File: config.mk
export PLATFORM = asap7
export DESIGN_NAME = merge_arb11
export DESIGN_NICKNAME = d
export VERILOG_FILES = /design/src/rtl/merge_arb11.sv
export SDC_FILE = /design/constraint.sdc
export NUM_CORES = 1
export LEC_CHECK = 0
export BUFFER_PORTS_ARGS = -buffer_cell BUFx4_ASAP7_75t_R
export CORE_ASPECT_RATIO = 0.9
export CORE_MARGIN = 1
export CORE_UTILIZATION = 30
export CORNER = WC
export CTS_CLUSTER_SIZE = 25
export DETAILED_ROUTE_END_ITERATION = 8
export SLEW_MARGIN = 20
export SYNTH_ARGS = -nofsm -noshare
export SYNTH_HDL_FRONTEND = slang
export SYNTH_SLANG_ARGS = --single-unit
File: constraint.sdc
# times in ps, capacitances in fF
create_clock -name clk -period 580 [get_ports clk]
set_input_delay 58 -clock clk [delete_from_list [all_inputs] [get_ports clk]]
set_output_delay 58 -clock clk [all_outputs]
set_load 0.5 [all_outputs]
File: src/rtl/merge_arb11.sv
// merge_arb11: two-input flit merge with arbitration feeding a small output FIFO.
// Optional build macro MERGE_RR_EN selects round-robin contention (default: in1 fixed priority).
`default_nettype none

module merge_arb11 #(
    parameter int WIDTH = 11,
    parameter int DEPTH = 2
) (
    input  logic             clk,
    input  logic             reset,
    input  logic [WIDTH-1:0] in1_data,
    input  logic             in1_valid,
    output logic             in1_ready,
    input  logic [WIDTH-1:0] in2_data,
    input  logic             in2_valid,
    output logic             in2_ready,
    output logic [WIDTH-1:0] out_data,
    output logic             out_valid,
    input  logic             out_ready
);

    localparam int PW = (DEPTH > 1) ? $clog2(DEPTH) : 1;
    localparam int CW = $clog2(DEPTH + 1);

    logic [WIDTH-1:0] r_storage [DEPTH];
    logic [PW-1:0]    r_wr_ptr;
    logic [PW-1:0]    r_rd_ptr;
    logic [CW-1:0]    r_count;

    logic             w_full;
    logic             w_empty;
    logic             w_pick1;
    logic             w_pick2;
    logic             w_push;
    logic             w_pop;
    logic [WIDTH-1:0] w_push_data;

    assign w_full  = (r_count == CW'(DEPTH));
    assign w_empty = (r_count == '0);

`ifdef MERGE_RR_EN
    // 1 when the most recent push came from in2; reset value lets in1 win first.
    logic r_last_in2;

    assign w_pick2 = in2_valid & (~in1_valid | ~r_last_in2);
`else
    assign w_pick2 = in2_valid & ~in1_valid;
`endif
    assign w_pick1 = in1_valid & ~w_pick2;

    // A pop in the same cycle never frees a slot for a full FIFO, keeping readies off the output path.
    assign in1_ready = w_pick1 & ~w_full & reset;
    assign in2_ready = w_pick2 & ~w_full & reset;

    assign w_push      = (in1_valid & in1_ready) | (in2_valid & in2_ready);
    assign w_push_data = w_pick2 ? in2_data : in1_data;
    assign w_pop       = out_valid & out_ready;

    assign out_valid = ~w_empty;
    assign out_data  = r_storage[r_rd_ptr];

    always_ff @(posedge clk or negedge reset) begin
        if (!reset) begin
            for (int i = 0; i < DEPTH; i++) begin
                r_storage[i] <= '0;
            end
            r_wr_ptr <= '0;
        end else if (w_push) begin
            r_storage[r_wr_ptr] <= w_push_data;
            r_wr_ptr <= (r_wr_ptr == PW'(DEPTH - 1)) ? '0 : r_wr_ptr + PW'(1);
        end
    end

    always_ff @(posedge clk or negedge reset) begin
        if (!reset) begin
            r_rd_ptr <= '0;
        end else if (w_pop) begin
            r_rd_ptr <= (r_rd_ptr == PW'(DEPTH - 1)) ? '0 : r_rd_ptr + PW'(1);
        end
    end

    always_ff @(posedge clk or negedge reset) begin
        if (!reset) begin
            r_count <= '0;
        end else if (w_push && !w_pop) begin
            r_count <= r_count + CW'(1);
        end else if (w_pop && !w_push) begin
            r_count <= r_count - CW'(1);
        end
    end

`ifdef MERGE_RR_EN
    always_ff @(posedge clk or negedge reset) begin
        if (!reset) begin
            r_last_in2 <= 1'b1;
        end else if (w_push) begin
            r_last_in2 <= w_pick2;
        end
    end
`endif

endmodule

`default_nettype wire

==> out/metrics.json, run 1 <==
{
  "crit_slowest_cell": {"value": "DFFASRHQNx1"},
  "grt_pass1_wl": {"value": 788, "unit": "um"},
  "worst_hold_check_path_type": {"value": "in2reg"},
  "critical_path.cell_chain": {"value": "BUFx2 > NAND2x1 > OA21x2 > BUFx4"},
  "gpl.final_weighted_congestion": {"value": 0.504},
  "cp-startpoint": {"value": "r_rd_ptr$_DFFE_PN0P_"},
  "yosys.cell_types.count": {"value": 20},
  "finish.cell_count_without_fillers": {"value": 296},
  "wirelength_m2": {"value": 212, "unit": "um"},
  "insertion_delay": {"value": 78, "unit": "ps"},
  "report.final.hold_viol_count": {"value": 0},
  "cp_max_fo": {"value": 22},
  "clock.fmax": {"value": 2230, "unit": "MHz"},
  "drive_above_1_share": {"value": 0.386},
  "ys_warn_count": {"value": 1},
  "post_synth_inst_count": {"value": 175},
  "port_buffers": {"value": 40},
  "crit_required": {"value": 522, "unit": "ps"},
  "cts_resized": {"value": 0},
  "total_m4_wirelength_after_detailed_routing": {"value": 49, "unit": "um"},
  "timing.setup.tns": {"value": 0, "unit": "ps"},
  "routed_vias_inst": {"value": 5.87},
  "route.vias.total": {"value": 1737},
  "run_status": {"value": "complete, no violations"},
  "comb_power_share": {"value": 0.522},
  "mappedNetlistArea": {"value": 23.8, "unit": "um2"},
  "remaining_drc_errors": {"value": 0},
  "routedWlPerCell": {"value": 1.62, "unit": "um"},
  "grt_setup_unrepaired": {"value": "no"},
  "path_delay_family": {"value": "buffers and inverters"},
  "cts_made_buffers": {"value": 3},
  "synth_seq_cells": {"value": 26},
  "largest_area_contributor_in_the_synthesized_netlist": {"value": "DFFASRHQNx1"},
  "cp-end-kind": {"value": "primary output"},
  "rows": {"value": 30},
  "synthMostInstantiatedCell": {"value": "OA21x2"},
  "dieHeight": {"value": 10.4, "unit": "um"},
  "wl_m3": {"value": 201, "unit": "um"},
  "seq_power_share": {"value": 0.401},
  "synth_seq_area_share": {"value": 0.415},
  "criticalPathCategory": {"value": "reg2out"},
  "tritoncts_clock_tree": {"value": "done"},
  "timing_max_transition_violations_final": {"value": 0},
  "synth_area_per_inst": {"value": 0.136, "unit": "um2"},
  "cts.repair_timing.setup_buffer_count": {"value": 0},
  "initial_core_util": {"value": 0.314},
  "drv_cap": {"value": 0},
  "power_density": {"value": 7680, "unit": "nW/um2"},
  "cts.htree.levels": {"value": 1},
  "grt-ovfl-total": {"value": 0},
  "n_fill_cell": {"value": 399},
  "design.die.area": {"value": 119, "unit": "um2"},
  "cts_root_buffer": {"value": "BUFx2"},
  "worst-path-buf-inv": {"value": 2},
  "detailed_place_hpwl": {"value": 349, "unit": "um"},
  "detail-route-antenna-nets": {"value": 0},
  "clock_path_buffers": {"value": 2},
  "worst_hold_startpoint": {"value": "in1_data[8]"},
  "critPathArrivalTime": {"value": 391, "unit": "ps"},
  "placed_cells": {"value": 290},
  "power_report.internal_total": {"value": 0.153, "unit": "mW"},
  "chipWidth": {"value": 11.4, "unit": "um"},
  "regToRegStartpoint": {"value": "r_count[1]$_DFFE_PN0P_"},
  "area_growth_syn_to_layout": {"value": 27.4, "unit": "%"},
  "timing.clock.skew": {"value": 11.3, "unit": "ps"},
  "drtPass1Iterations": {"value": 3},
  "clock_sink_count": {"value": 26},
  "clkPwrFrac": {"value": 0.077},
  "num-nets-final": {"value": 264},
  "ys_top_cells_by_area": {"value": "DFFASRHQNx1 41%, OA21x2 15%, AOI21x1 11%"},
  "boundaryPins": {"value": 41},
  "yosys-top-cells-count": {"value": "35 x OA21x2, 26 x DFFASRHQNx1, 25 x NAND2x1"},
  "worst_setup_hold_path_clk_slew": {"value": 76, "unit": "ps"},
  "startpoint_class": {"value": "register"},
  "first_global_vias": {"value": 1640},
  "grt_util_all_layers": {"value": 0.0521},
  "async_flop_share": {"value": 1.00},
  "n_antenna_cell": {"value": 0},
  "p_sw_frac": {"value": 0.341},
  "p_sw": {"value": 0.0791, "unit": "mW"},
  "worst_slew_pin_slew": {"value": 201, "unit": "ps"},
  "period_minus_slack": {"value": 449, "unit": "ps"},
  "grt_start_max_net_pins": {"value": 29},
  "vdd.ir_drop.worst": {"value": 2.02, "unit": "mV"},
  "final.period_utilization": {"value": 0.775},
  "slew_headroom": {"value": 0.372},
  "setup_violations": {"value": 0},
  "detailedRoute.firstIterationViolations": {"value": 17},
  "synthFlopType": {"value": "DFFASRHQNx1"},
  "design.core.area": {"value": 75.7, "unit": "um2"},
  "crit_path_max_incr_delay": {"value": 112, "unit": "ps"},
  "total_leakage_power": {"value": 275, "unit": "nW"},
  "synth_top_area_share": {"value": 0.415},
  "wirelength": {"value": 480, "unit": "um"}
}
## per-stage QoR
stage | worst slack (ps) | util | total power [mW] | cell area, um2 | hold WS (ps)
5_1_grt | 112 | 0.400 | 0.243 | 30.3 | 1.34
3_3_place_gp | 147 | 0.394 | 0.217 | 29.8 | 85.7
6_report | 131 | 0.400 | 0.232 | 30.3 | 7.58
2_1_floorplan | 253 | - | 0.183 | 24.8 | 29.8
3_5_place_dp | 143 | 0.394 | 0.217 | 29.8 | 85.6
4_1_cts | 125 | 0.399 | 0.234 | 30.2 | 3.11
## area by class of cell
class                           instances  area (um2)  area share
Clock buffer                            3       0.219     0.00723
Clock inverter                          1      0.0729     0.00241
Inverter                               17       0.773      0.0255
Multi-Input combinational cell        119        12.1       0.399
Sequential cell                        26        9.86       0.326
Tap cell                               60        1.75      0.0578
Tie cell                               26        1.14      0.0376
Timing Repair Buffer                   44        4.39       0.145
## state kept, by name, indices dropped and copies added (netlist names)
signal	flops
r_storage	22
r_count	2
r_rd_ptr	1
r_wr_ptr	1
## power by group through the flow
stage          logic (mW)  clock network (mW)  registers (mW)
6_report            0.121              0.0179          0.0932
5_1_grt             0.129              0.0193          0.0951
4_1_cts             0.123              0.0181          0.0933
3_5_place_dp        0.123                   0          0.0945
3_3_place_gp        0.122                   0          0.0947
2_1_floorplan      0.0922                   0          0.0906
## final timing paths
path                                        endpoint  slack [ps]  cells after the start
max                                      out_data[9]         131                      4
max in group asynchronous       r_wr_ptr$_DFFE_PN0P_         508                      3
min                         r_storage[8]$_DFFE_PN0P_           8                      3
min reg2reg                r_storage[19]$_DFFE_PN0P_         102                      2
min in group asynchronous  r_storage[16]$_DFFE_PN0P_          21                      3
max reg2reg                 r_storage[1]$_DFFE_PN0P_         167                      4
## tightest hold or removal path: cells and delay by family
family	cells	cell delay (ps)
compound gates	2	32
buf+inv	1	35
## cells in the final DEF, fill, tap and decap left out, types with 2 or more instances in the layout
cell type,instances
DFFASRHQNx1,26
AND3x1,12
BUFx4,40
AOI21x1,22
OA21x2,35
BUFx2,6
NOR2x1,3
NAND2x1,25
INVx1,15
AO21x1,13
XOR2x2,2
TIEHIx1,26
INVx2,2
## per-layer routing
metal,part of all wire,vias to the layer above,track usage
M1,-,682,-
M3,0.42,89,0.0858
M5,0.035,0,0.0154
M6,0,0,0
M7,0,-,0
M4,0.10,20,0.0215
M2,0.44,946,0.136
## repair_timing
action                                  in CTS  in global routing
hold buffers                                 1                  1
endpoints found under the setup margin       0                  0
hold endpoints to repair                    26                  5
## logic make-up (layout without fill, tap and decap cells)
logic type,Yosys count,count (layout),share of synthesized area
other,1,26,0.00184
buffers and inverters,29,65,0.0755
xor gates and xnor gates,3,3,0.0203
and+or+nand+nor,42,42,0.155
DFF,26,26,0.415
AOI/OAI and AO/OA,74,74,0.333
Power figures use the tool's default switching activity.
==> run 2, diff against run 1 <==
ABC_AREA = 1   (was default)
clock period = 410 ps   (was 580 ps; I/O delays follow)
==> run 2 against run 1 <==
Die area shrank 2.5%. Count of clock-buffer cells in the layout grew 1. Clock power grew 66%. Via count shrank 10%. Power grew 37%. Design area shrank 1.0%. Non-clock buffer count grew 3. Flip-flop and latch count is the same. First-iteration DRC count grew to 2.9 times the previous value. Core utilization grew 0.29 points. Critical path type unchanged. Critical endpoint is now out_data[10].
==> out/metrics.json, run 2 <==
{
  "run_status": {"value": "complete, no violations", "change": "unchanged"},
  "boundaryPins": {"value": 41, "change": "unchanged"},
  "design.core.area": {"value": 74.4, "unit": "um2", "change": "was 75.7 um2"},
  "initial_core_util": {"value": 0.310, "change": "was 0.314"},
  "grt-ovfl-total": {"value": 0, "change": "unchanged"},
  "mostFrequentLayoutCells": {"value": "40 x BUFx4, 26 x NAND2x1, 26 x DFFASRHQNx1, 26 x TIEHIx1, 24 x OAI21x1", "change": "was 40 x BUFx4, 35 x OA21x2, 26 x DFFASRHQNx1, 26 x TIEHIx1, 25 x NAND2x1"},
  "startpoint_class": {"value": "register", "change": "unchanged"},
  "grt_start_max_net_pins": {"value": 27, "change": "was 29"},
  "drv_cap": {"value": 0, "change": "unchanged"},
  "clock.fmax": {"value": 2580, "unit": "MHz"},
  "cp-end-kind": {"value": "primary output", "change": "unchanged"},
  "synth_top_area_share": {"value": 0.428, "change": "was 0.415"},
  "slew_headroom": {"value": 0.441, "change": "was 0.372"},
  "n_fill_cell": {"value": 395, "change": "was 399"},
  "dieHeight": {"value": 10.3, "unit": "um", "change": "was 10.4 um"},
  "cp_max_fo": {"value": 22, "change": "unchanged"},
  "mappedNetlistArea": {"value": 23.0, "unit": "um2", "change": "was 23.8 um2"},
  "crit_required": {"value": 369, "unit": "ps", "change": "was 522 ps"},
  "final_core_util": {"value": 0.403, "change": "was 0.400"},
  "grt_util_all_layers": {"value": 0.0483, "change": "was 0.0521"},
  "worst_setup_hold_path_clk_slew": {"value": 67, "unit": "ps", "change": "was 76 ps"},
  "remaining_drc_errors": {"value": 0, "change": "unchanged"},
  "async_flop_share": {"value": 1.00, "change": "unchanged"},
  "vdd.ir_drop.worst": {"value": 2.25, "unit": "mV", "change": "was 2.02 mV"},
  "criticalPathCategory": {"value": "reg2out", "change": "unchanged"},
  "design.die.area": {"value": 116, "unit": "um2", "change": "was 119 um2"},
  "wirelength": {"value": 432, "unit": "um", "change": "was 480 um"},
  "cts.htree.levels": {"value": 1, "change": "unchanged"},
  "timing.clock.skew": {"value": 7.40, "unit": "ps", "change": "was 11.3 ps"},
  "clock_sink_count": {"value": 26, "change": "unchanged"},
  "mostFrequentLayoutCell": {"value": "BUFx4", "change": "unchanged"},
  "routed_vias_inst": {"value": 5.32, "change": "was 5.87"},
  "dpl-instance-area": {"value": 29.5, "unit": "um2", "change": "was 29.8 um2"},
  "first_global_vias": {"value": 1617, "change": "was 1640"},
  "num-nets-final": {"value": 261, "change": "was 264"},
  "grt_pass1_wl": {"value": 725, "unit": "um", "change": "was 788 um"},
  "rows": {"value": 30, "change": "unchanged"},
  "grt_setup_unrepaired": {"value": "no", "change": "unchanged"},
  "ys_top_cells_by_area": {"value": "DFFASRHQNx1 43%, OAI21x1 12%, NAND2x1 9.9%", "change": "was DFFASRHQNx1 41%, OA21x2 15%, AOI21x1 11%"},
  "synth_area_per_inst": {"value": 0.139, "unit": "um2", "change": "was 0.136 um2"},
  "synthFlopType": {"value": "DFFASRHQNx1", "change": "unchanged"},
  "m4_usage": {"value": 0.0215, "change": "about the same"},
  "chipWidth": {"value": 11.2, "unit": "um", "change": "was 11.4 um"},
  "ys_warn_count": {"value": 1, "change": "unchanged"},
  "biggestRegsByFlops": {"value": "r_storage: 22 flops, r_count: 2 flops", "change": "unchanged"},
  "period_minus_slack": {"value": 388, "unit": "ps"},
  "worst_hold_margin": {"value": 20.1, "unit": "ps", "change": "was 7.58 ps"},
  "post_synth_inst_count": {"value": 166, "change": "was 175"},
  "insertion_delay": {"value": 75, "unit": "ps", "change": "was 78 ps"},
  "final.period_utilization": {"value": 0.945},
  "synth_seq_cells": {"value": 26, "change": "unchanged"},
  "report.final.hold_viol_count": {"value": 0, "change": "unchanged"},
  "gpl.final_weighted_congestion": {"value": 0.516, "change": "was 0.504"},
  "cts_root_buffer": {"value": "BUFx2", "change": "unchanged"},
  "largest_area_contributor_in_the_synthesized_netlist": {"value": "DFFASRHQNx1", "change": "unchanged"},
  "drtPass1Iterations": {"value": 3, "change": "unchanged"},
  "timing_max_transition_violations_final": {"value": 0, "change": "unchanged"},
  "yosys-top-cells-count": {"value": "26 x DFFASRHQNx1, 26 x NAND2x1, 24 x OAI21x1", "change": "was 35 x OA21x2, 26 x DFFASRHQNx1, 25 x NAND2x1"},
  "yosys.cell_types.count": {"value": 21, "change": "was 20"},
  "cts.hold.buffers_added": {"value": 0, "change": "was 1"},
  "postLayoutCellArea": {"value": 29.9, "unit": "um2", "change": "was 30.3 um2"},
  "gr-usage-m3": {"value": 0.0922, "change": "was 0.0858"},
  "largest_register_ffs": {"value": 22, "change": "unchanged"},
  "synth_seq_area_share": {"value": 0.428, "change": "was 0.415"},
  "tritoncts_clock_tree": {"value": "done", "change": "unchanged"},
  "critPathArrivalTime": {"value": 347, "unit": "ps", "change": "was 391 ps"},
  "largest-register": {"value": "r_storage", "change": "unchanged"},
  "timing.setup.tns": {"value": 0, "unit": "ps", "change": "unchanged"},
  "power_density": {"value": 10600, "unit": "nW/um2", "change": "was 7680 nW/um2"},
  "drive_above_1_share": {"value": 0.258, "change": "was 0.386"},
  "cts_made_buffers": {"value": 3, "change": "unchanged"},
  "worst_hold_check_path_type": {"value": "in2async", "change": "was in2reg"},
  "detail-route-antenna-nets": {"value": 0, "change": "unchanged"},
  "clock_path_buffers": {"value": 2, "change": "unchanged"},
  "grt.busiest_layer": {"value": "M2", "change": "unchanged"},
  "n_antenna_cell": {"value": 0, "change": "unchanged"},
  "total_leakage_power": {"value": 285, "unit": "nW", "change": "was 275 nW"},
  "routedWlPerCell": {"value": 1.47, "unit": "um", "change": "was 1.62 um"},
  "grt_util_m2": {"value": 0.110, "change": "was 0.136"},
  "worst_slew_pin_slew": {"value": 179, "unit": "ps", "change": "was 201 ps"},
  "detailed_place_hpwl": {"value": 330, "unit": "um", "change": "was 349 um"},
  "detailedRoute.firstIterationViolations": {"value": 50, "change": "was 17"},
  "setup_violations": {"value": 0, "change": "unchanged"},
  "route.vias.total": {"value": 1559, "change": "was 1737"},
  "port_buffers": {"value": 40, "change": "unchanged"},
  "area_growth_syn_to_layout": {"value": 30.1, "unit": "%", "change": "was 27.4%"}
}
-- run 2: cell type report --
cell class	count	area, um2	area share
multi-input cells	111	11.2	0.375
tie cells	26	1.14	0.0380
flip-flops and latches	26	9.86	0.329
well taps	60	1.75	0.0584
clock buffers	4	0.394	0.0131
inverters	19	0.860	0.0287
repair buffers	47	4.71	0.157
-- run 2: worst paths after layout --
kind | startpoint | endpoint | slack, ps | cells after the start
worst max register to register | r_count[1]$_DFFE_PN0P_ | r_storage[16]$_DFFE_PN0P_ | 37 | 6
worst max-delay path | r_rd_ptr$_DFFE_PN0P_ | out_data[10] | 22 | 4
worst min register to register | r_storage[20]$_DFFE_PN0P_ | r_storage[20]$_DFFE_PN0P_ | 79 | 1
worst min-delay path | reset | r_count[1]$_DFFE_PN0P_ | 20 | 2
max in group asynchronous | reset | r_storage[18]$_DFFE_PN0P_ | 343 | 2
min in group clk | in1_data[7] | r_storage[7]$_DFFE_PN0P_ | 29 | 4
-- run 2: per-layer routing --
metal,routed length (um),up-vias,share of wire
M6,0,0,0
M2,183,851,0.42
M1,-,636,-
M4,39,15,0.090
M5,9,0,0.021
M3,199,57,0.46
M7,0,-,0
-- run 2: power breakdown --
group | leakage [nW] | total, mW | switching [mW] | internal (mW)
Sequential | 60.4 | 0.124 | 0.0240 | 0.0999
Clock | 6.13 | 0.0298 | 0.0174 | 0.0124
Combinational | 218 | 0.164 | 0.0732 | 0.0910
Total | 285 | 0.318 | 0.115 | 0.203
-- run 2: logic make-up (layout without fill, tap and decap cells) --
group                     Yosys count  in the layout  synth area share
buffers and inverters              28             70            0.0817
AOI/OAI and AO/OA                  48             48             0.215
other                               1             26           0.00190
xor gates and xnor gates            5              5            0.0355
DFF                                26             26             0.428
and+or+nand+nor                    58             58             0.237
-- run 2: through the flow --
step	power (mW)	worst slack [ps]	instances
3_5_place_dp	0.292	44.1	288
3_3_place_gp	0.290	44.5	288
6_report	0.318	22.4	293
4_1_cts	0.321	1.31	292
5_1_grt	0.333	1.00	293
2_1_floorplan	0.242	60.9	191
-- run 2: repair_timing --
item	4_1_cts	5_1_grt
endpoints found under the setup margin	8	11
gates resized for setup	1	1
setup buffers	0	1
-- run 2: worst max-delay path: stages, from the launching register on --
cell,delay (ps)
DFFASRHQNx1,101
BUFx5,62
NOR2x1,28
AO21x1,38
BUFx4,40
